<file path="config.mk">
export PLATFORM = ihp-sg13g2
export DESIGN_NAME = la_iopwrseq
export DESIGN_NICKNAME = d
export VERILOG_FILES = /design/src/rtl/la_iopwrseq.sv
export SDC_FILE = /design/constraint.sdc
export NUM_CORES = 1
export LEC_CHECK = 0
export BUFFER_PORTS_ARGS = -buffer_cell sg13g2_buf_2
export CORE_AREA = 17 17 80 83
export CTS_BUF_LIST = sg13g2_buf_2
export DETAILED_ROUTE_END_ITERATION = 8
export DIE_AREA = 0 0 97 100
export HOLD_SLACK_MARGIN = 0.12
export MAX_ROUTING_LAYER = Metal4
export PLACE_DENSITY = 0.69
export SLEW_MARGIN = 30
export SYNTH_ARGS = -nofsm -noshare
export SYNTH_HDL_FRONTEND = slang
export SYNTH_SLANG_ARGS = --single-unit
</file>
<file path="constraint.sdc">
create_clock -name clk -period 2.7 [get_ports clk]
set_input_delay 0.27 -clock clk [delete_from_list [all_inputs] [get_ports clk]]
set_output_delay 0.27 -clock clk [all_outputs]
set_load 0.005 [all_outputs]
</file>
<file path="src/rtl/la_iopwrseq.sv">
// la_iopwrseq: power-up/down sequencer for one IO ring segment.
// Steps the ring enables (en_h, vswitch, hold) and the core reset in a fixed
// order with a programmable settle delay between steps.
// Optional build macro LA_IOPWRSEQ_STATUS_EN adds brownout and event_cnt outputs.
module la_iopwrseq #(
  parameter int unsigned DLYW  = 8,
  parameter int unsigned DLY   = 100,
  parameter int unsigned SYNCN = 2
) (
  input  logic       clk,
  input  logic       reset,
  input  logic       vddio_good,
  input  logic       vdd_good,
  input  logic       shutdown,
`ifdef LA_IOPWRSEQ_STATUS_EN
  output logic       brownout,
  output logic [7:0] event_cnt,
`endif
  output logic       io_en_h,
  output logic       io_vswitch,
  output logic       io_hold,
  output logic       core_nreset,
  output logic       seq_ready
);

  localparam logic [DLYW-1:0] CNT_LAST = DLYW'(DLY - 1);
  localparam logic [DLYW-1:0] CNT_MAX  = {DLYW{1'b1}};

  typedef enum logic [2:0] {
    S_OFF, S_IO_UP, S_VSW_UP, S_UNHOLD, S_ON, S_DOWN_HOLD, S_DOWN_VSW, S_DOWN_IO
  } state_t;

  state_t            state_q, state_d;
  logic [DLYW-1:0]   cnt_q, cnt_d;
  logic [SYNCN-1:0]  vsync_q, csync_q;
  logic              vg, cg, lost, step_done;
  logic              en_d, vsw_d, hold_d, nrst_d, rdy_d;

  assign vg        = vsync_q[SYNCN-1];
  assign cg        = csync_q[SYNCN-1];
  assign lost      = !vg || !cg;
  assign step_done = (cnt_q == CNT_LAST);

  // Synchronize the async supply-good detects into the clk domain
  always_ff @(posedge clk or posedge reset) begin
    if (reset) begin
      vsync_q <= '0;
      csync_q <= '0;
    end else begin
      vsync_q <= {vsync_q[SYNCN-2:0], vddio_good};
      csync_q <= {csync_q[SYNCN-2:0], vdd_good};
    end
  end

  // State, settle counter and registered ring controls
  always_ff @(posedge clk or posedge reset) begin
    if (reset) begin
      state_q     <= S_OFF;
      cnt_q       <= '0;
      io_en_h     <= 1'b0;
      io_vswitch  <= 1'b0;
      io_hold     <= 1'b1;
      core_nreset <= 1'b0;
      seq_ready   <= 1'b0;
    end else begin
      state_q     <= state_d;
      cnt_q       <= cnt_d;
      io_en_h     <= en_d;
      io_vswitch  <= vsw_d;
      io_hold     <= hold_d;
      core_nreset <= nrst_d;
      seq_ready   <= rdy_d;
    end
  end

  // Next-state, counter and output decode of the current state
  always_comb begin
    state_d = state_q;
    cnt_d   = cnt_q;
    en_d    = 1'b0;
    vsw_d   = 1'b0;
    hold_d  = 1'b1;
    nrst_d  = 1'b0;
    rdy_d   = 1'b0;
    unique case (state_q)
      S_OFF: begin
        if (vg && cg && !shutdown) state_d = S_IO_UP;
      end
      S_IO_UP: begin
        en_d = 1'b1;
        if (lost || shutdown)  state_d = S_DOWN_HOLD;
        else if (step_done)    state_d = S_VSW_UP;
      end
      S_VSW_UP: begin
        en_d  = 1'b1;
        vsw_d = 1'b1;
        if (lost || shutdown)  state_d = S_DOWN_HOLD;
        else if (step_done)    state_d = S_UNHOLD;
      end
      S_UNHOLD: begin
        en_d   = 1'b1;
        vsw_d  = 1'b1;
        hold_d = 1'b0;
        if (lost || shutdown)  state_d = S_DOWN_HOLD;
        else if (step_done)    state_d = S_ON;
      end
      S_ON: begin
        en_d   = 1'b1;
        vsw_d  = 1'b1;
        hold_d = 1'b0;
        nrst_d = 1'b1;
        rdy_d  = 1'b1;
        if (lost || shutdown)  state_d = S_DOWN_HOLD;
      end
      S_DOWN_HOLD: begin
        en_d  = 1'b1;
        vsw_d = 1'b1;
        if (step_done) state_d = S_DOWN_VSW;
      end
      S_DOWN_VSW: begin
        en_d = 1'b1;
        if (step_done) state_d = S_DOWN_IO;
      end
      S_DOWN_IO: begin
        if (step_done) state_d = S_OFF;
      end
      default: state_d = S_OFF;
    endcase
    // Counter restarts on every state entry and saturates otherwise
    if (state_d != state_q)    cnt_d = '0;
    else if (cnt_q != CNT_MAX) cnt_d = cnt_q + DLYW'(1);
  end

`ifdef LA_IOPWRSEQ_STATUS_EN
  // Sticky brownout flag and saturating count of ON exits
  always_ff @(posedge clk or posedge reset) begin
    if (reset) begin
      brownout  <= 1'b0;
      event_cnt <= 8'd0;
    end else begin
      if (state_q != S_OFF && lost) brownout <= 1'b1;
      if (state_q == S_ON && state_d == S_DOWN_HOLD && event_cnt != 8'hFF)
        event_cnt <= event_cnt + 8'd1;
    end
  end
`endif

endmodule

</file>
==> metrics.md, run 1 <==
| Metric | Value |
|---|---|
| Final Cycle Share | `0.3902` |
| WL final | `2231 µm` |
| Reg2reg start | `cnt_q[0]` |
| Metal4 wire length | `77 µm` |
| H-tree depth | `2` |
| R2R setup slack | `1.65 ns` |
| Vias in the first global route | `685` |
| Die height | `100 µm` |
| Total GRT Usage | `0.05496` |
| Mean Syn Cell Area | `18.51 µm²` |
| Largest net degree at the start of global routing | `9` |
| Clk buf depth | `2` |
| Tap cells | `0` |
| Inserted Clock Buffers | `5` |
| Area of the die | `9700 µm²` |
| Initial antenna violation count | `0` |
| Max-slew headroom | `0.8969` |
| Root Driver | `buf_2` |
| Unrepaired setup endpoints after global routing | `false` |
| Syn_nets | `90` |
| Reg2reg end | `cnt_q[6]` |
| Crit. Startpoint | `cnt_q[0]` |
| Leakage power | `136.7 nW` |
| Seq/Total Area, Yosys | `0.5917` |
| CTS tree | `built` |
| Crit end category | `flop` |
| Setup TNS | `0 ns` |
| ANT cells | `0` |
| Hold_sp | `vddio_good` |
| Max-fanout violation count | `0` |
| Share of cells above drive strength 1 | `0.1881` |
| Number of synthesized register bits | `19` |
| Core area | `3774 µm²` |
| Placer Congestion | `0.5333` |
| Buffers added on ports | `9` |
| Remaining DRCs | `0` |
| CP startpoint kind | `flop` |
| Metal2 Wirelength | `1244 µm` |
| Max IR drop VDD | `0.0007047 V` |
| Post-CTS Hold Buffers | `0` |
| Io pins | `10` |
| Final Hold Fails | `0` |
| Worst slew pin tran | `0.2585 ns` |
| Post-DP HPWL | `1688 µm` |
| Fmax | `0.9492 GHz` |
| Core Util, Final | `0.4538` |
| Largest delay contributor family on the critical path | `simple AND/OR/NAND/NOR gates` |
| Routed len/inst | `22.09 µm` |
| Clock skew | `0.004249 ns` |
| Resize count post-CTS | `0` |
| Max incr delay on CP | `0.26 ns` |
| Initial Utilization | `0.4168` |
| Post-Syn Area | `1573 µm²` |
| First-pass detailed-route iteration total | `4` |
| GRT overflow | `0` |
| Post-CTS Repair Setup Buffers | `0` |
| Worst hold path cell count | `1` |
| Status | `finished, final reports clean` |
| Buf+Inv Stages, Crit Path | `0` |
| Clk slew on worst S/H paths | `0.06 ns` |
| Via Count | `649` |
| TritonCTS Sinks | `19` |
| Worst Hold Class | `input pin to flop` |
| Area grow syn2layout | `8.881%` |
| Metal3 WL | `909 µm` |
| Max-slew violation count | `0` |
| Cell depth of the worst setup path | `4` |
| Yosys Warn Count | `1` |
| Cell Rows | `16` |
| Worst Path Class, Setup | `flop to flop` |
| CP Data Arrival Time | `1.12 ns` |
| Critical path required time | `2.76 ns` |
| Distinct cells, synth | `21` |
| Worst-case reg-to-reg path depth | `4` |
| Antenna viol nets, final | `0` |
| Mapped Cells | `85` |
| Period minus WS final | `1.053 ns` |
| Final net count | `107` |
| Final setup viols | `0` |
| Via/cell ratio | `6.426` |
| Max-Cap Viols | `0` |
| Crit path cell chain | `nand4_1, nor2_1, and4_1, nor3_2` |
| Worst path slowest cell | `dfrbpq_1` |
| Filler cells | `230` |
| Initial DRC Count | `40` |
| Hold Path End | `vsync_q[0]` |
| Pwr Density | `267.2 nW/µm²` |
| Worst skew pair latency | `0.19 ns` |
| Chip Width | `97 µm` |
| First-pass GRT wire length | `3996 µm` |
| Critical Path Fanout Max | `8` |
==> worst max path at each step <==
stage | to | slack, ns
2_1_floorplan | cnt_q[1] | 1.69
3_3_place_gp | cnt_q[6] | 1.56
3_5_place_dp | cnt_q[2] | 1.51
4_1_cts | cnt_q[6] | 1.65
5_1_grt | cnt_q[6] | 1.53
6_report | cnt_q[6] | 1.65
==> cells in the final DEF (no fill, tap or decap), drive strengths merged, types with 2 or more instances in the layout <==
cell type | Yosys | routed
nor3 | 4 | 4
a21oi | 6 | 6
and2 | 4 | 4
nand3b | 2 | 2
nand4 | 2 | 2
and4 | 3 | 3
nor2 | 11 | 11
nand2 | 6 | 6
o21ai | 4 | 4
dfrbpq | 19 | 19
inv | 7 | 8
a221oi | 2 | 2
buf | 1 | 16
xnor2 | 2 | 2
nand2b | 2 | 2
nand3 | 6 | 6
a21o | 2 | 2
==> sequential cells by signal, summed over array words and instances (netlist names) <==
name,flops
io_en_h,1
io_hold,1
io_vswitch,1
state_q,3
csync_q,2
seq_ready,1
cnt_q,8
vsync_q,2
==> cell families after synthesis <==
| logic type | Yosys count | share of synthesized area |
|---|---|---|
| DFF | 19 | 0.5917 |
| xor gates and xnor gates | 3 | 0.02768 |
| buffers and inverters | 8 | 0.02884 |
| and+or+nand+nor | 41 | 0.2561 |
| AOI/OAI and AO/OA | 14 | 0.09573 |
==> report_power, final <==
| group | total, mW | internal, mW | switching [mW] |
|---|---|---|---|
| Sequential | 0.356 | 0.356 | 0.000408 |
| Combinational | 0.00744 | 0.00260 | 0.00483 |
| Clock | 0.0941 | 0.0378 | 0.0561 |
| Total | 0.458 | 0.396 | 0.0613 |
==> final cells by class <==
type | count | area, µm² | area share
Sequential cell | 19 | 930.8 | 0.5434
Multi-Input combinational cell | 58 | 596.9 | 0.3485
Timing Repair Buffer | 11 | 96.16 | 0.05614
Clock buffer | 5 | 45.36 | 0.02648
Inverter | 7 | 38.10 | 0.02225
Clock inverter | 1 | 5.443 | 0.003178
==> layer usage <==
layer / up-vias / global-route usage / part of all wire
Metal2: 287 / 0.1108 / 0.56
Metal5: - / - / 0
Metal3: 22 / 0.05431 / 0.41
Metal4: 0 / 0 / 0.035
Metal1: 340 / - / -
==> cells in the mapped netlist, drive strengths merged <==
cell     n  share of area
nor4     1          0.014
nor2    11          0.051
inv      7          0.024
dfrbpq  19           0.59
a221oi   2          0.018
and4     3          0.028
a21o     2          0.016
xnor2    2          0.018
nor3     4          0.037
nand3    6          0.035
nand3b   2          0.016
nand2b   2          0.012
o21ai    4          0.023
nand4    2          0.014
a21oi    6          0.038
buf      1         0.0046
xor2     1         0.0092
nand2    6          0.028
and2     4          0.023
==> metrics by stage <==
step	power (mW)	worst slack, ns	hold slack [ns]	std cells	instance area, µm²
after CTS	0.4617	1.647	0.1615	101	1713
after detailed placement	0.3686	1.512	0.1882	95	1662
after global routing	0.4745	1.526	0.1409	101	1713
after floorplan	0.3649	1.693	0.1836	85	1573
after global placement	0.3681	1.560	0.1850	95	1662
final	0.4576	1.647	0.1707	101	1713
No activity file was read; power rests on OpenSTA's default activity.
==> run 2, diff against run 1 <==
clock period = 1 ns   (was 2.7 ns; I/O delays follow)
==> metrics.md, run 2 (synthesized netlist as in run 1, its figures left out) <==
| Metric | Value |
|---|---|
| Status | `finished, final reports clean` |
| Largest Register | `cnt_q` |
| First-pass detailed-route iteration total | `4` |
| Share of cells above drive strength 1 | `0.2000` |
| Max-slew headroom | `0.9075` |
| R2R setup slack | `0.05 ns` |
| Core area | `3774 µm²` |
| Vias in the first global route | `699` |
| Initial antenna violation count | `0` |
| CTS tree | `built` |
| Switching share of total power | `0.1368` |
| Clock group share of total power | `0.208` |
| Io pins | `10` |
| Clock skew | `0.01013 ns` |
| Largest net degree at the start of global routing | `9` |
| Reg power frac | `0.772` |
| Layout Cells excl Fill | `120` |
| Final setup viols | `0` |
| Dpl cells | `107` |
| Worst slew pin tran | `0.2320 ns` |
| Initial Utilization | `0.4168` |
| Area grow syn2layout | `20.76%` |
| H-tree depth | `2` |
| Pint | `1.074 mW` |
| Clk slew on worst S/H paths | `0.06 ns` |
| Inserted Clock Buffers | `5` |
| Combinational Power Share | `0.020` |
| Critical path required time | `1.05 ns` |
| Fmax | `1.055 GHz` |
| Chip Width | `97 µm` |
| Routed len/inst | `20.93 µm` |
| Max-Cap Viols | `0` |
| Psw | `0.1703 mW` |
| Via Count | `730` |
| Area of the die | `9700 µm²` |
| Clk buf depth | `2` |
| Worst Path Class, Setup | `flop to flop` |
| Final net count | `126` |
| Placer Congestion | `0.5333` |
| Commonest non-fill, non-tap cell in the layout | `dfrbpq_1` |
| Root Driver | `buf_2` |
| Leakage power | `128.6 nW` |
| Final Cycle Share | `0.9480` |
| Final Hold Fails | `0` |
| TritonCTS Sinks | `19` |
| Overall Power | `1.245 mW` |
| Buffers added on ports | `9` |
| Placed inst area | `1749 µm²` |
| CP Data Arrival Time | `1.00 ns` |
| Max-fanout violation count | `0` |
| Max IR drop VDD | `0.003996 V` |
| ANT cells | `0` |
| Initial DRC Count | `59` |
| Antenna viol nets, final | `0` |
| Register Area | `932.6 µm²` |
| Commonest non-fill, non-tap cells in the layout | `18 x dfrbpq_1, 17 x buf_1, 15 x buf_2` |
| Die height | `100 µm` |
| Critical Path Fanout Max | `4` |
| WL final | `2512 µm` |
| Multi-input logic area | `607.8 µm²` |
| Design Area, Final | `1900 µm²` |
| Max reg flops | `8` |
| Remaining DRCs | `0` |
| Pwr Density | `655.2 nW/µm²` |
| Worst skew pair latency | `0.19 ns` |
| CP startpoint kind | `flop` |
| Post-DP HPWL | `1802 µm` |
| Worst Hold Class | `input pin to asynchronous set/reset pin` |
| Regs by FF count | `cnt_q (8), state_q (3)` |
| First-pass GRT wire length | `3967 µm` |
| Crit end category | `flop` |
| Total GRT Usage | `0.05433` |
| Cell Rows | `16` |
| GRT overflow | `0` |
| Filler cells | `215` |
| Max-slew violation count | `0` |
| Via/cell ratio | `6.083` |
| Period minus WS final | `0.9480 ns` |
| Tap cells | `0` |
run 2: final timing paths:
check / to / startpoint / cells after the start
max in group asynchronous: state_q[2] / reset / 3
worst max-delay path: state_q[0] / cnt_q[3] / 5
worst min register to register: csync_q[1] / csync_q[0] / 0
worst max register to register: state_q[0] / cnt_q[3] / 5
worst min-delay path: io_en_h / reset / 2
min in group clk: csync_q[1] / csync_q[0] / 0
run 2: layout make-up:
class / count / share of cell area
flip-flops and latches: 19 / 0.4909
repair buffers: 30 / 0.1423
clock inverters: 1 / 0.002865
inverters: 7 / 0.02006
clock buffers: 5 / 0.02388
multi-input cells: 58 / 0.3200
run 2: timing repair:
action,4_1_cts,5_1_grt
endpoints found under the setup margin,2,9
hold buffers,2,0
pin swaps,0,8
endpoints found under the hold margin,2,0
gates resized for setup,0,3
setup buffers,0,5
run 2: metrics by stage:
stage,hold slack (ns),setup slack [ns],util,TNS [ns]
4_1_cts,0.1851,-0.02647,0.4856,-0.04717
2_1_floorplan,0.1322,0.1137,-,0
5_1_grt,0.1854,-0.01005,0.5034,-0.01005
3_5_place_dp,0.1850,-0.0003920,0.4635,-0.0003920
3_3_place_gp,0.1840,0.05301,0.4635,0
6_report,0.1864,0.05203,0.5034,0
run 2: power by group through the flow:
stage	Sequential, mW	Combinational (mW)	Clock (mW)
global placement	0.975	0.0196	0
floorplan	0.975	0.0105	0
CTS	0.960	0.0253	0.267
global route	0.959	0.0275	0.296
detailed placement	0.975	0.0202	0
finish	0.961	0.0250	0.259
run 2: critical path, cell delays in order, from the launching register on:
cell and delay [ns]:
dfrbpq_2 0.22, nor4_2 0.18, buf_1 0.12, nand2_1 0.08, o21ai_1 0.12, nand3_1 0.09
run 2: per-layer routing:
| layer | GRT usage | vias to the layer above | routed length [µm] |
|---|---|---|---|
| Metal2 | 0.1119 | 329 | 1514 |
| Metal1 | - | 380 | - |
| Metal5 | - | - | 0 |
| Metal4 | 0 | 0 | 46 |
| Metal3 | 0.05203 | 21 | 951 |
==> run 3, diff against run 2 <==
BUFFER_PORTS_ARGS = unset   (was -buffer_cell sg13g2_buf_2)
DONT_BUFFER_PORTS = 1   (was unset)
PLACE_DENSITY = 0.66   (was 0.69)
SKIP_CTS_REPAIR_TIMING = 1   (was unset)
clock period = 0.9 ns   (was 1 ns; I/O delays follow)
==> metrics.md, run 3 (synthesized netlist as in run 1, its figures left out) <==
| Metric | Value |
|---|---|
| Pwr Density | `730.1 nW/µm²` |
| Final Cycle Share | `1.086` |
| Crit end category | `flop` |
| Worst slew pin tran | `0.2377 ns` |
| TritonCTS Sinks | `19` |
| R2R setup slack | `-0.08 ns` |
| Root Driver | `buf_2` |
| Crit. Startpoint | `cnt_q[3]` |
| Clock skew | `0.007889 ns` |
| Placer Congestion | `0.5333` |
| Buffers added on ports | `0` |
| Total GRT Usage | `0.05041` |
| Worst-case reg-to-reg path depth | `5` |
| First-pass GRT wire length | `3679 µm` |
| Chip Width | `97 µm` |
| Worst Path Class, Setup | `flop to flop` |
| Worst skew pair latency | `0.19 ns` |
| First-pass detailed-route iteration total | `4` |
| Inserted Clock Buffers | `5` |
| Vias in the first global route | `687` |
| Cell Rows | `16` |
| Regs by FF count | `cnt_q (8), state_q (3)` |
| Post-DP HPWL | `1727 µm` |
| Initial DRC Count | `57` |
| Fmax | `1.023 GHz` |
| Share of cells above drive strength 1 | `0.2185` |
| Failing checks | `negative setup slack` |
| Tap cells | `0` |
| CTS tree | `built` |
| GRT overflow | `0` |
| Max-slew headroom | `0.9052` |
| Min Hold Slack | `0.1511 ns` |
| Largest net degree at the start of global routing | `9` |
| Commonest non-fill, non-tap cells in the layout | `22 x buf_1, 12 x dfrbpq_1, 9 x nor2_1, 9 x buf_2, 8 x inv_1` |
| Design Area, Final | `1898 µm²` |
| Reg2reg start | `cnt_q[3]` |
| Critical Path Fanout Max | `4` |
| Placed inst area | `1762 µm²` |
| Max-Cap Viols | `0` |
| Worst Hold Class | `input pin to asynchronous set/reset pin` |
| Io pins | `10` |
| CP Data Arrival Time | `1.05 ns` |
| Final net count | `125` |
| Worst setup path end | `cnt_q[2]` |
| Max reg flops | `8` |
| Max IR drop VDD | `0.003651 V` |
| Reg2reg end | `cnt_q[2]` |
| Critical path required time | `0.97 ns` |
| Max-slew violation count | `0` |
| Via/cell ratio | `5.933` |
| Antenna viol nets, final | `0` |
| Area grow syn2layout | `20.65%` |
| CP startpoint kind | `flop` |
| ANT cells | `0` |
| Die height | `100 µm` |
| Core area | `3774 µm²` |
| Clk slew on worst S/H paths | `0.06 ns` |
| Unrepaired setup endpoints after global routing | `true` |
| Area of the die | `9700 µm²` |
| Clk buf depth | `2` |
| Routed len/inst | `20.63 µm` |
| Max-fanout violation count | `0` |
| Remaining DRCs | `0` |
| Via Count | `706` |
| Commonest non-fill, non-tap cell in the layout | `buf_1` |
| Initial Utilization | `0.4168` |
| Status | `complete, but fails checks` |
| Largest Register | `cnt_q` |
| Leakage power | `127.9 nW` |
| Setup TNS | `-0.3200 ns` |
| H-tree depth | `2` |
| Overall Power | `1.386 mW` |
| Final Hold Fails | `0` |
| WL final | `2455 µm` |
| Period minus WS final | `0.9774 ns` |
| Final setup viols | `10` |
| Initial antenna violation count | `0` |
| Final WS setup | `-0.07740 ns` |
==> run 3: cell types whose count changed in the layout (fill, tap and decap cells not counted), sizes merged <==
cell	before	now
buf	33	32
==> run 3: worst max-delay path: stages, from the launching register on <==
cell and delay, ns:
dfrbpq_2 0.21, nand4_1 0.24, nor3_1 0.15, buf_2 0.13, nor2_1 0.05, nor3_2 0.08
==> run 3: layer usage <==
layer	share of wire	routed length, µm	vias to the layer above	GRT usage
Metal1	-	-	376	-
Metal2	0.59	1438	315	0.09963
Metal3	0.39	951	15	0.05127
Metal4	0.027	66	0	0
Metal5	0	0	-	-
==> run 3: power breakdown <==
part	switching [mW]	internal, mW
Combinational	0.0139	0.00956
Clock	0.178	0.114
Sequential	0.000964	1.07
Total	0.193	1.19
==> run 3: per-stage QoR <==
step,std cells,worst slack [ns],util
finish,119,-0.07740,0.5029
floorplan,85,0.01367,-
global placement,108,0.002470,0.4668
detailed placement,108,0.0004700,0.4668
CTS,114,-0.01127,0.4803
global route,119,-0.1664,0.5029
==> run 3: cell type report <==
class	instances	area (µm²)
fillers	221	1876
flip-flops and latches	19	943.5
multi-input cells	58	613.3
repair buffers	29	252.2
clock buffers	5	45.36
inverters	7	38.10
clock inverters	1	5.443
==> run 3: worst min path at each step <==
| stage | start | endpoint | cells after the start |
|---|---|---|---|
| final | reset | cnt_q[2] | 1 |
| after global routing | reset | cnt_q[0] | 1 |
| after CTS | vdd_good | csync_q[0] | 0 |
| after detailed placement | vdd_good | csync_q[0] | 0 |
| after global placement | vddio_good | vsync_q[0] | 0 |
| after floorplan | vdd_good | csync_q[0] | 0 |
